--- config.mk ---
export PLATFORM = ihp-sg13g2
export DESIGN_NAME = bcd_countdown_timer
export DESIGN_NICKNAME = d
export VERILOG_FILES = /design/src/rtl/bcd_countdown_timer.sv
export SDC_FILE = /design/constraint.sdc
export NUM_CORES = 1
export LEC_CHECK = 0
export ABC_AREA = 1
export BUFFER_PORTS_ARGS = -buffer_cell sg13g2_buf_2
export CORE_UTILIZATION = 58
export DETAILED_ROUTE_END_ITERATION = 8
export GPL_TIMING_DRIVEN = 1
export PLACE_DENSITY = 0.87
export SYNTH_ARGS = -nofsm -noshare
export SYNTH_HDL_FRONTEND = slang
export SYNTH_SLANG_ARGS = --single-unit
--- constraint.sdc ---
create_clock -name CLOCK_50 -period 1.59 [get_ports CLOCK_50]
set_input_delay 0.318 -clock CLOCK_50 [delete_from_list [all_inputs] [get_ports CLOCK_50]]
set_output_delay 0.318 -clock CLOCK_50 [all_outputs]
set_load 0.01 [all_outputs]
--- src/rtl/bcd_countdown_timer.sv ---
// rtl/bcd_countdown_timer.sv - two-digit BCD countdown timer with run/pause control and seven-segment outputs
module bcd_countdown_timer #(
    parameter int TICK_DIV = 50000000
) (
    input  logic       CLOCK_50,
    input  logic       reset,
    input  logic       load,
    input  logic [3:0] preset_tens,
    input  logic [3:0] preset_ones,
    input  logic       start,
    input  logic       pause,
    output logic [3:0] count_tens,
    output logic [3:0] count_ones,
    output logic [0:6] HEX0,
    output logic [0:6] HEX1,
    output logic       running,
    output logic       done
);

    localparam int TW = (TICK_DIV > 1) ? $clog2(TICK_DIV) : 1;
    localparam logic [TW-1:0] TICK_LAST = TW'(TICK_DIV - 1);

    typedef enum logic [1:0] {IDLE, RUN, PAUSED, DONE} state_t;

    state_t        state_q, state_d;
    logic [3:0]    tens_q, tens_d;
    logic [3:0]    ones_q, ones_d;
    logic [TW-1:0] tick_q, tick_d;

    logic [3:0]    dec_tens, dec_ones;
    logic          dec_zero;
    logic          count_zero;

    function automatic logic [3:0] clamp_bcd(input logic [3:0] d);
        return (d > 4'd9) ? 4'd9 : d;
    endfunction

    function automatic logic [0:6] seg7(input logic [3:0] d);
        logic [0:6] s;
        case (d)
            4'd0:    s = 7'b0000001;
            4'd1:    s = 7'b1001111;
            4'd2:    s = 7'b0010010;
            4'd3:    s = 7'b0000110;
            4'd4:    s = 7'b1001100;
            4'd5:    s = 7'b0100100;
            4'd6:    s = 7'b0100000;
            4'd7:    s = 7'b0001111;
            4'd8:    s = 7'b0000000;
            4'd9:    s = 7'b0001100;
            default: s = 7'b1111111;
        endcase
        return s;
    endfunction

    assign count_zero = (tens_q == 4'd0) && (ones_q == 4'd0);

    // Saturates at 00 so the count can never wrap below the legal range.
    always_comb begin
        dec_tens = tens_q;
        dec_ones = ones_q;
        if (ones_q != 4'd0) begin
            dec_ones = ones_q - 4'd1;
        end else if (tens_q != 4'd0) begin
            dec_ones = 4'd9;
            dec_tens = tens_q - 4'd1;
        end
    end

    assign dec_zero = (dec_tens == 4'd0) && (dec_ones == 4'd0);

    always_comb begin
        state_d = state_q;
        tens_d  = tens_q;
        ones_d  = ones_q;
        tick_d  = tick_q;
        if (load) begin
            state_d = IDLE;
            tens_d  = clamp_bcd(preset_tens);
            ones_d  = clamp_bcd(preset_ones);
            tick_d  = '0;
        end else begin
            case (state_q)
                IDLE: begin
                    if (start) begin
                        if (count_zero) begin
                            state_d = DONE;
                        end else begin
                            state_d = RUN;
                            tick_d  = '0;
                        end
                    end
                end
                RUN: begin
                    // The tick still advances on the pause edge so the held phase loses nothing.
                    if (tick_q == TICK_LAST) begin
                        tick_d = '0;
                        tens_d = dec_tens;
                        ones_d = dec_ones;
                        if (dec_zero) begin
                            state_d = DONE;
                        end else if (pause) begin
                            state_d = PAUSED;
                        end
                    end else begin
                        tick_d = tick_q + 1'b1;
                        if (pause) begin
                            state_d = PAUSED;
                        end
                    end
                end
                PAUSED: begin
                    if (start) begin
                        state_d = RUN;
                    end
                end
                DONE: begin
                    state_d = DONE;
                end
                default: begin
                    state_d = IDLE;
                end
            endcase
        end
    end

    always_ff @(posedge CLOCK_50) begin
        if (reset) begin
            state_q <= IDLE;
            tens_q  <= 4'd0;
            ones_q  <= 4'd0;
            tick_q  <= '0;
        end else begin
            state_q <= state_d;
            tens_q  <= tens_d;
            ones_q  <= ones_d;
            tick_q  <= tick_d;
        end
    end

    assign count_tens = tens_q;
    assign count_ones = ones_q;
    assign HEX0       = seg7(ones_q);
    assign HEX1       = seg7(tens_q);
    assign running    = (state_q == RUN);
    assign done       = (state_q == DONE);

endmodule
==> out/qor.yml, run 1 <==
place_area_um2: 5877
cts_buffers: 9
ant_nets: 0
area_delta_synth_final_pct: 23.04
layout_commonest_cell: "nand2_1"
first_pass_iters: 4
viasPerCell: 5.427
cp-start-kind: "register"
clk_latency_ns: 0.23
clk_path_buf_depth: 2
status: "complete, no violations"
crit_fanout: 8
rr_startpoint: "count_ones[1]"
cpLargestDelayFamily: "simple AND/OR/NAND/NOR gates"
rr_worst_depth: 11
crit_top_cell: "nor2_1"
skew_ns: 0.006267
cts_tree: "built"
cp.buffers_inverters: 1
report.final.hold_viol_count: 0
first_iter_violations: 170
rsz0062_at_grt: "true"
maxSlewHeadroom_pct: 91.75
hpwl_um: 7477
ctsHoldBuffers: 0
htree_levels: 3
n_antenna_cell: 0
clock_sinks: 50
synth.avg_cell_area_um2: 13.60
synth.cell_area_um2: 5126
num_io_pins: 37
finalNetCount: 517
tapCellCount: 0
drive_gt1_share_pct: 21.06
yosysSeqAreaShare_pct: 47.79
power.density_nw_per_um2: 413.8
reg2reg_slack_ns: 0.05
grt_usage_pct: 7.957
die_y_um: 129.0
whs_endpoint: "tick_q[23]"
wl_metal2_um: 5187
reg2reg_to: "tick_q[6]"
root_buffer: "buf_4"
peakVddDrop_v: 0.005500
slowest_stage: "dfrbpq_1"
vias: 2757
layout_common_cells: "71 x nand2_1, 51 x inv_1, 50 x tiehi"
report.final.slew_viol_count: 0
yosys_warnings: 1
fmax_ghz: 0.6503
cp.required_ns: 1.68
drcViolationCount: 0
synth_cell_type_count: 26
arrival_ns: 1.63
grt_overflow: 0
port-buffer-count: 36
ys_ff_latch: 50
die_w_um: 129.0
grt_pass1_wl_um: 14880
rows: 24
min_from: "tick_q[23]"
fillers: 425
max_cap_violations: 0
fin_crit_sh_pct: 96.72
postSynthCellCount: 377
wl_per_cell_um: 18.86
crit_chain: "nor2_2 -> nand2_1 -> nor2_1 -> nand4_1 -> nand3b_1 -> buf_2 -> nor3_1 -> nand2_1 -> nor2_1 -> nor2_1 -> nor3_1"
coreArea_um2: 8491
fin_crit_ns: 1.538
whs_path_depth: 1
metal4_length_um: 760
critPathMaxStageDelay_ns: 0.26
p_total_mw: 2.610
antenna_found_initial: 0
finalSetupViolCount: 0
wirelength_um: 9582
cp-end-kind: "register"
wl_metal3_um: 3634
critPathKind: "register to register"
initial_core_util_pct: 60.36
place_congestion: 0.5094
grt_pass1_vias: 2607
grt_max_degree: 9
hold_class: "register to register"
clk_pin_slew_worst_paths_ns: 0.05
drv_fanout: 0
worstMarginPinSlew_ns: 0.2068
stdcell_area_um2: 6307
p_leak_nw: 159.8
die_area_um2: 16640
-- synth_stat cells, drive strengths merged --
master / n / area (um2)
a21o: 1 / 12.70
a21oi: 29 / 263.1
a221oi: 3 / 43.55
a22oi: 4 / 43.39
and3: 1 / 12.70
buf: 5 / 54.43
dfrbpq: 50 / 2449
inv: 51 / 284.9
nand2: 89 / 678.6
nand2b: 7 / 63.50
nand3: 24 / 217.7
nand3b: 3 / 38.10
nand4: 2 / 21.77
nor2: 50 / 388.3
nor2b: 13 / 128.8
nor3: 17 / 161.5
o21ai: 25 / 226.8
tiehi: 1 / 7.258
xnor2: 2 / 29.03
-- cells by family after synthesis --
family | share of synthesized area (%)
AO/OA/AOI/OAI | 11.50
XOR/XNOR | 0.5664
buffers and inverters | 6.620
flip-flops | 47.79
other | 0.1416
AND/OR/NAND/NOR | 33.38
-- report_power, final --
| group | total [mW] | switching, mW | internal (mW) |
|---|---|---|---|
| clock network | 0.498 | 0.278 | 0.220 |
| registers | 1.79 | 0.0213 | 1.77 |
| logic | 0.317 | 0.199 | 0.118 |
| total | 2.61 | 0.498 | 2.11 |
-- routing by layer --
layer | track usage, % | share of wire (%) | vias up
Metal1 | - | - | 1462
Metal2 | 21.63 | 54 | 1171
Metal3 | 11.13 | 38 | 124
Metal4 | 0.3735 | 7.9 | 0
Metal5 | 0 | 0 | -
-- final cells by class --
class | instances | area, um2 | area share (%)
multi-input combinational | 270 | 2404 | 38.12
tie | 50 | 362.9 | 5.754
inverter | 51 | 292.1 | 4.632
sequential | 50 | 2477 | 39.27
clock inverter | 6 | 32.66 | 0.5178
timing repair buffer | 72 | 607.8 | 9.638
clock buffer | 9 | 130.6 | 2.071
-- how the worst max path moves through the flow --
| stage | from | endpoint | slack (ns) | depth (start not counted) |
|---|---|---|---|---|
| 2_1_floorplan | tick_q[21] | HEX0[6] | 0.26 | 10 |
| 3_3_place_gp | count_ones[0] | tick_q[20] | 0.08 | 9 |
| 3_5_place_dp | count_ones[0] | tick_q[20] | 0.02 | 9 |
| 4_1_cts | count_ones[0] | tick_q[20] | 0.005 | 9 |
| 5_1_grt | count_ones[1] | tick_q[6] | -0.07 | 11 |
| 6_report | count_ones[1] | tick_q[6] | 0.05 | 11 |
-- repair_timing --
item                       4_1_cts  5_1_grt
setup endpoints to repair        0       30
gates resized for setup          0       40
setup buffers                    0       19
-- sequential cells by signal, indices dropped and copies added, names as in the netlist --
register    flops
tick_q         26
HEX0            7
HEX1            7
count_ones      4
count_tens      4
state_q         2
-- per-stage QoR --
stage	hold WS, ns	worst slack [ns]	utilization [%]	setup TNS [ns]	std cells
floorplan	0.2607	0.2638	-	0	426
global placement	0.2800	0.08456	69.21	0	474
detailed placement	0.2880	0.01701	69.21	0	474
CTS	0.3020	0.004727	71.13	0	489
global route	0.2924	-0.07015	74.27	-0.4275	508
finish	0.2842	0.05218	74.27	0	508
Power figures use the tool's default switching activity.
==> inputs of run 2 (changes only) <==
--- a/config.mk
+++ b/config.mk
@@ -11,6 +11,7 @@
 export DETAILED_ROUTE_END_ITERATION = 8
 export GPL_TIMING_DRIVEN = 1
 export PLACE_DENSITY = 0.87
+export RECOVER_POWER = 100
 export SYNTH_ARGS = -nofsm -noshare
 export SYNTH_HDL_FRONTEND = slang
 export SYNTH_SLANG_ARGS = --single-unit
==> run 2 against run 1 <==
Critical path depth unchanged. Sequential power about the same. Global-route usage unchanged. Clock-buffer cell count unchanged. Wire length up 0.11%. Clock power about the same. Sequential cell count unchanged. Maximum frequency down 0.13%.
==> out/qor.yml, run 2 (synthesis results as in run 1) <==
critPathKind: "register to register"  # unchanged
report.final.slew_viol_count: 0  # unchanged
stdcell_area_um2: 6276  # was 6307 um2
fmax_ghz: 0.6494  # was 0.6503 GHz
cts_buffers: 9  # unchanged
p_leak_nw: 160.8  # was 159.8 nW
first_iter_violations: 165  # was 170
fin_crit_ns: 1.540  # was 1.538 ns
cp-start-kind: "register"  # unchanged
status: "complete, no violations"  # unchanged
maxSlewHeadroom_pct: 91.74  # was 91.75%
whs_endpoint: "tick_q[23]"  # unchanged
cp.required_ns: 1.69  # was 1.68 ns
rr_startpoint: "count_ones[1]"  # unchanged
rows: 24  # unchanged
viasPerCell: 5.445  # was 5.427
clk_pin_slew_worst_paths_ns: 0.05  # about the same
num_io_pins: 37  # unchanged
die_w_um: 129.0  # unchanged
grt_usage_pct: 7.957  # unchanged
hold_class: "register to register"  # unchanged
ant_nets: 0  # unchanged
fin_crit_sh_pct: 96.85  # was 96.72%
p_sw_share_pct: 19.15  # was 19.09%
final-seq-area_um2: 2477  # unchanged
use_metal3_pct: 11.13  # unchanged
reg2reg_to: "tick_q[6]"  # unchanged
clk_latency_ns: 0.24  # was 0.23 ns
worstMarginPinSlew_ns: 0.2071  # was 0.2068 ns
power.density_nw_per_um2: 414.1  # was 413.8 nW/um2
htree_levels: 3  # unchanged
die_area_um2: 16640  # unchanged
drcViolationCount: 0  # unchanged
min_from: "tick_q[23]"  # unchanged
tapCellCount: 0  # unchanged
wl_per_cell_um: 18.88  # was 18.86 um
coreArea_um2: 8491  # unchanged
p_comb_share_pct: 11.8  # was 12.1%
peakVddDrop_v: 0.005509  # was 0.005500 V
area_delta_synth_final_pct: 22.44  # was 23.04%
seq_power_share_pct: 69.0  # was 68.7%
reg2reg_slack_ns: 0.05  # about the same
root_buffer: "buf_4"  # unchanged
crit_fanout: 8  # unchanged
hpwl_um: 7477  # unchanged
port-buffer-count: 36  # unchanged
holdWs_ns: 0.2840  # was 0.2842 ns
skew_ns: 0.005449  # was 0.006267 ns
finalNetCount: 517  # unchanged
cts_tree: "built"  # unchanged
regMostFlops: "tick_q"  # unchanged
arrival_ns: 1.64  # was 1.63 ns
use_metal4_pct: 0.3735  # unchanged
layout_commonest_cell: "nand2_1"  # unchanged
clock_sinks: 50  # unchanged
largest_reg_flops: 26  # unchanged
grt-busiest-layer: "Metal2"  # unchanged
multi_input_area_um2: 2404  # unchanged
place_area_um2: 5877  # unchanged
layout_common_cells: "71 x nand2_1, 51 x inv_1, 50 x tiehi, 50 x buf_1, 38 x nor2_1"  # was 71 x nand2_1, 51 x inv_1, 50 x tiehi
p_total_mw: 2.599  # was 2.610 mW
finalSetupViolCount: 0  # unchanged
grt_pass1_wl_um: 14880  # unchanged
grt_pass1_vias: 2607  # unchanged
die_y_um: 129.0  # unchanged
p_switching_mw: 0.4977  # was 0.4981 mW
antenna_found_initial: 0  # unchanged
finalSetupTns_ns: 0  # unchanged
max_cap_violations: 0  # unchanged
vias: 2766  # was 2,757
grt_overflow: 0  # unchanged
drive_gt1_share_pct: 17.72  # was 21.06%
wirelength_um: 9593  # was 9582 um
place_congestion: 0.5094  # unchanged
fillers: 427  # was 425
grt_max_degree: 9  # unchanged
clkPwrFrac_pct: 19.2  # was 19.1%
whs_path_depth: 1  # unchanged
rr_worst_depth: 11  # unchanged
cp-end-kind: "register"  # unchanged
first_pass_iters: 4  # unchanged
n_antenna_cell: 0  # unchanged
rsz0062_at_grt: "true"  # unchanged
initial_core_util_pct: 60.36  # unchanged
drv_fanout: 0  # unchanged
intPower_mw: 2.101  # was 2.111 mW
report.final.hold_viol_count: 0  # unchanged
clk_path_buf_depth: 2  # unchanged
grt_use_metal2_pct: 21.63  # unchanged
run 2: cell types whose count changed in the layout (fill, tap and decap cells not counted):
cell	before	now
buf_2	38	21
buf_1	33	50
run 2: per-stage QoR:
stage | instances | util, % | setup WS, ns
finish | 508 | 73.91 | 0.05011
global route | 508 | 73.91 | -0.07015
CTS | 489 | 71.13 | 0.004727
detailed placement | 474 | 69.21 | 0.01701
global placement | 474 | 69.21 | 0.08456
floorplan | 426 | - | 0.2638
run 2: what timing repair did:
action,in CTS,in global routing
setup buffers,0,19
hold buffers,0,0
setup endpoints to repair,0,30
gates resized for setup,0,40
endpoints found under the hold margin,0,0
run 2: critical path, cell delays in order (launching register included):
cell and delay [ns]:
dfrbpq_1 0.26, nor2_2 0.07, nand2_1 0.06, nor2_1 0.07, nand4_1 0.07, nand3b_1 0.17, buf_2 0.16, nor3_1 0.17
nand2_1 0.13, nor2_1 0.10, nor2_1 0.05, nor3_1 0.09
run 2: routing by layer:
layer / part of all wire (%) / vias to the layer above / wire, um
Metal1: - / 1464 / -
Metal4: 5.9 / 2 / 567
Metal2: 56 / 1188 / 5408
Metal3: 37 / 112 / 3597
Metal5: 0.21 / - / 20
run 2: worst max path at each step:
stage,from,end,slack (ns),depth (start not counted)
5_1_grt,count_ones[1],tick_q[6],-0.07,11
6_report,count_ones[1],tick_q[6],0.05,11
4_1_cts,count_ones[0],tick_q[20],0.005,9
3_5_place_dp,count_ones[0],tick_q[20],0.02,9
2_1_floorplan,tick_q[21],HEX0[6],0.26,10
3_3_place_gp,count_ones[0],tick_q[20],0.08,9
run 2: cell type report:
class	count	share of cell area (%)
timing repair buffer	72	9.193
sequential	50	39.46
inverter	51	4.655
tie	50	5.782
multi-input combinational	270	38.31
clock inverter	6	0.5204
clock buffer	9	2.082
run 2: power groups by stage:
stage | clock, mW | sequential [mW] | combinational [mW]
after global placement | 0 | 1.81 | 0.285
after detailed placement | 0 | 1.81 | 0.293
final | 0.499 | 1.79 | 0.307
after CTS | 0.516 | 1.79 | 0.294
after floorplan | 0 | 1.82 | 0.171
after global routing | 0.561 | 1.80 | 0.343
==> inputs of run 3 (changes only) <==
==> constraint.sdc (replaced) <==
create_clock -name CLOCK_50 -period 1.59 [get_ports CLOCK_50]
set_input_delay 0.318 -clock CLOCK_50 [delete_from_list [all_inputs] [get_ports CLOCK_50]]
set_output_delay 0.318 -clock CLOCK_50 [all_outputs]
set_load 0.1 [all_outputs]
==> run 3 against run 2 <==
Clock-buffer cell count is the same. Die area is the same. Sequential share of layout area shrank 0.12 points. Non-clock buffer count grew 2. Setup slack gained 0.052 ns. Clock power grew 1%. Maximum frequency grew 3.5%. Combinational power grew 66%. Total power grew 8.0%. Via count grew 0.76%. Global-route usage is essentially flat. Core utilization grew 0.28 points. Largest cell class unchanged. Largest power group unchanged. Highest routed layer is now Metal4.
==> out/qor.yml, run 3 (synthesis results as in run 1) <==
wl_metal2_um: 5320  # was 5408 um
grt_overflow: 0  # unchanged
grt_pass1_wl_um: 14870  # was 14,880 um
clkPwrFrac_pct: 18.0  # was 19.2%
coreArea_um2: 8491  # unchanged
tapCellCount: 0  # unchanged
startpoint: "tick_q[12]"  # was count_ones[1]
wirelength_um: 9449  # was 9593 um
clk_latency_ns: 0.24  # about the same
max_cap_violations: 0  # unchanged
drive_gt1_share_pct: 19.02  # was 17.72%
report.final.slew_viol_count: 0  # unchanged
finalNetCount: 519  # was 517
p_sw_share_pct: 25.01  # was 19.15%
utilization_pct: 74.19  # was 73.91%
power.density_nw_per_um2: 445.5  # was 414.1 nW/um2
htree_levels: 3  # unchanged
p_switching_mw: 0.7018  # was 0.4977 mW
finalSetupViolCount: 0  # unchanged
ant_nets: 0  # unchanged
dp_cells: 474  # unchanged
first_iter_violations: 161  # was 165
place_area_um2: 5902  # was 5877 um2
layout_commonest_cell: "nand2_1"  # unchanged
worstMarginPinSlew_ns: 0.4315  # was 0.2071 ns
fin_crit_sh_pct: 93.56  # was 96.85%
place_congestion: 0.5100  # was 0.5094
wl_per_cell_um: 18.53  # was 18.88 um
die_area_um2: 16640  # unchanged
crit_end: "HEX1[0]"  # was tick_q[6]
p_leak_nw: 162.8  # was 160.8 nW
rsz0062_at_grt: "true"  # unchanged
critPathKind: "register to register"  # unchanged
ctsHoldBuffers: 0  # unchanged
num_io_pins: 37  # unchanged
intPower_mw: 2.104  # was 2.101 mW
drv_fanout: 0  # unchanged
port-buffer-count: 36  # unchanged
rr_startpoint: "tick_q[12]"  # was count_ones[1]
first_pass_iters: 4  # unchanged
die_y_um: 129.0  # unchanged
holdWs_ns: 0.2943  # was 0.2840 ns
regMostFlops: "tick_q"  # unchanged
layout.cells.non_filler: 510  # was 508
hold_class: "register to register"  # unchanged
cts_buffers: 9  # unchanged
cp-start-kind: "register"  # unchanged
maxSlewHeadroom_pct: 82.79  # was 91.74%
grt_pass1_vias: 2586  # was 2,607
cp.required_ns: 1.70  # was 1.69 ns
rr_worst_depth: 13  # was 11
reg2reg_slack_ns: 0.10  # was 0.05 ns
area_delta_synth_final_pct: 22.90  # was 22.44%
vias: 2787  # was 2,766
clk_pin_slew_worst_paths_ns: 0.05  # about the same
layout_common_cells: "73 x nand2_1, 50 x tiehi, 50 x inv_1"  # was 71 x nand2_1, 51 x inv_1, 50 x tiehi, 50 x buf_1, 38 x nor2_1
p_total_mw: 2.806  # was 2.599 mW
skew_ns: 0.008485  # was 0.005449 ns
grt_usage_pct: 7.932  # was 7.957%
clock_sinks: 50  # unchanged
metal4_length_um: 493  # was 567 um
report.final.hold_viol_count: 0  # unchanged
antenna_found_initial: 0  # unchanged
grt_max_degree: 9  # unchanged
drcViolationCount: 0  # unchanged
seq_power_share_pct: 63.9  # was 69.0%
fin_crit_ns: 1.488  # was 1.540 ns
n_antenna_cell: 0  # unchanged
clk_path_buf_depth: 2  # unchanged
largest_reg_flops: 26  # unchanged
stdcell_area_um2: 6300  # was 6276 um2
p_comb_share_pct: 18.1  # was 11.8%
reg2reg_to: "HEX1[0]"  # was tick_q[6]
wl_metal3_um: 3635  # was 3597 um
cp-end-kind: "register"  # unchanged
timing.final.ws_setup_ns: 0.1024  # was 0.05011 ns
root_buffer: "buf_4"  # unchanged
dp_slack_ns: 0.05926  # was 0.01701 ns
arrival_ns: 1.60  # was 1.64 ns
die_w_um: 129.0  # unchanged
status: "complete, no violations"  # unchanged
viasPerCell: 5.465  # was 5.445
finalSetupTns_ns: 0  # unchanged
initial_core_util_pct: 60.36  # unchanged
crit_fanout: 4  # was 8
hpwl_um: 7161  # was 7477 um
peakVddDrop_v: 0.003518  # was 0.005509 V
fmax_ghz: 0.6722  # was 0.6494 GHz
cts_tree: "built"  # unchanged
rows: 24  # unchanged
[run 3: how the worst min path moves through the flow]
stage / depth (start not counted) / start / to
global route: 3 / pause / state_q[0]
global placement: 1 / tick_q[23] / tick_q[23]
finish: 1 / tick_q[23] / tick_q[23]
CTS: 1 / tick_q[23] / tick_q[23]
detailed placement: 1 / tick_q[23] / tick_q[23]
floorplan: 1 / tick_q[23] / tick_q[23]
[run 3: repair_timing]
| item | in CTS | in global routing |
|---|---|---|
| setup endpoints to repair | 0 | 26 |
| resized for setup | 0 | 34 |
| setup buffers | 0 | 21 |
| endpoints found under the hold margin | 0 | 0 |
[run 3: area by class of cell]
cell class	count	area [um2]
Sequential cell	50	2478
Tie cell	50	362.9
Clock buffer	9	130.6
Clock inverter	6	32.66
Fill cell	413	2192
Timing Repair Buffer	74	596.9
Inverter	51	293.9
Multi-Input combinational cell	270	2404
[run 3: critical path, cell delays in order (launching register included)]
cell      delay, ns
dfrbpq_2       0.21
nand2_2        0.06
nor2_2         0.10
nand2_2        0.06
nor2_2         0.07
nand3_1        0.15
buf_2          0.13
nand3_1        0.04
nand2_1        0.10
inv_1          0.09
nand2_2        0.08
nand2_2        0.05
nand2_1        0.09
xnor2_1        0.11
[run 3: layer usage]
metal	vias to the layer above	global-route usage, %	part of all wire (%)
Metal2	1218	21.20	56
Metal5	-	0	0
Metal1	1468	-	-
Metal4	0	0.2011	5.2
Metal3	101	11.51	38
[run 3: power by group through the flow]
stage / Sequential (mW) / Clock (mW) / Combinational, mW
after floorplan: 2.02 / 0 / 0.178
after global placement: 1.82 / 0 / 0.492
after detailed placement: 1.82 / 0 / 0.499
after CTS: 1.79 / 0.521 / 0.501
after global routing: 1.79 / 0.566 / 0.547
final: 1.79 / 0.505 / 0.509
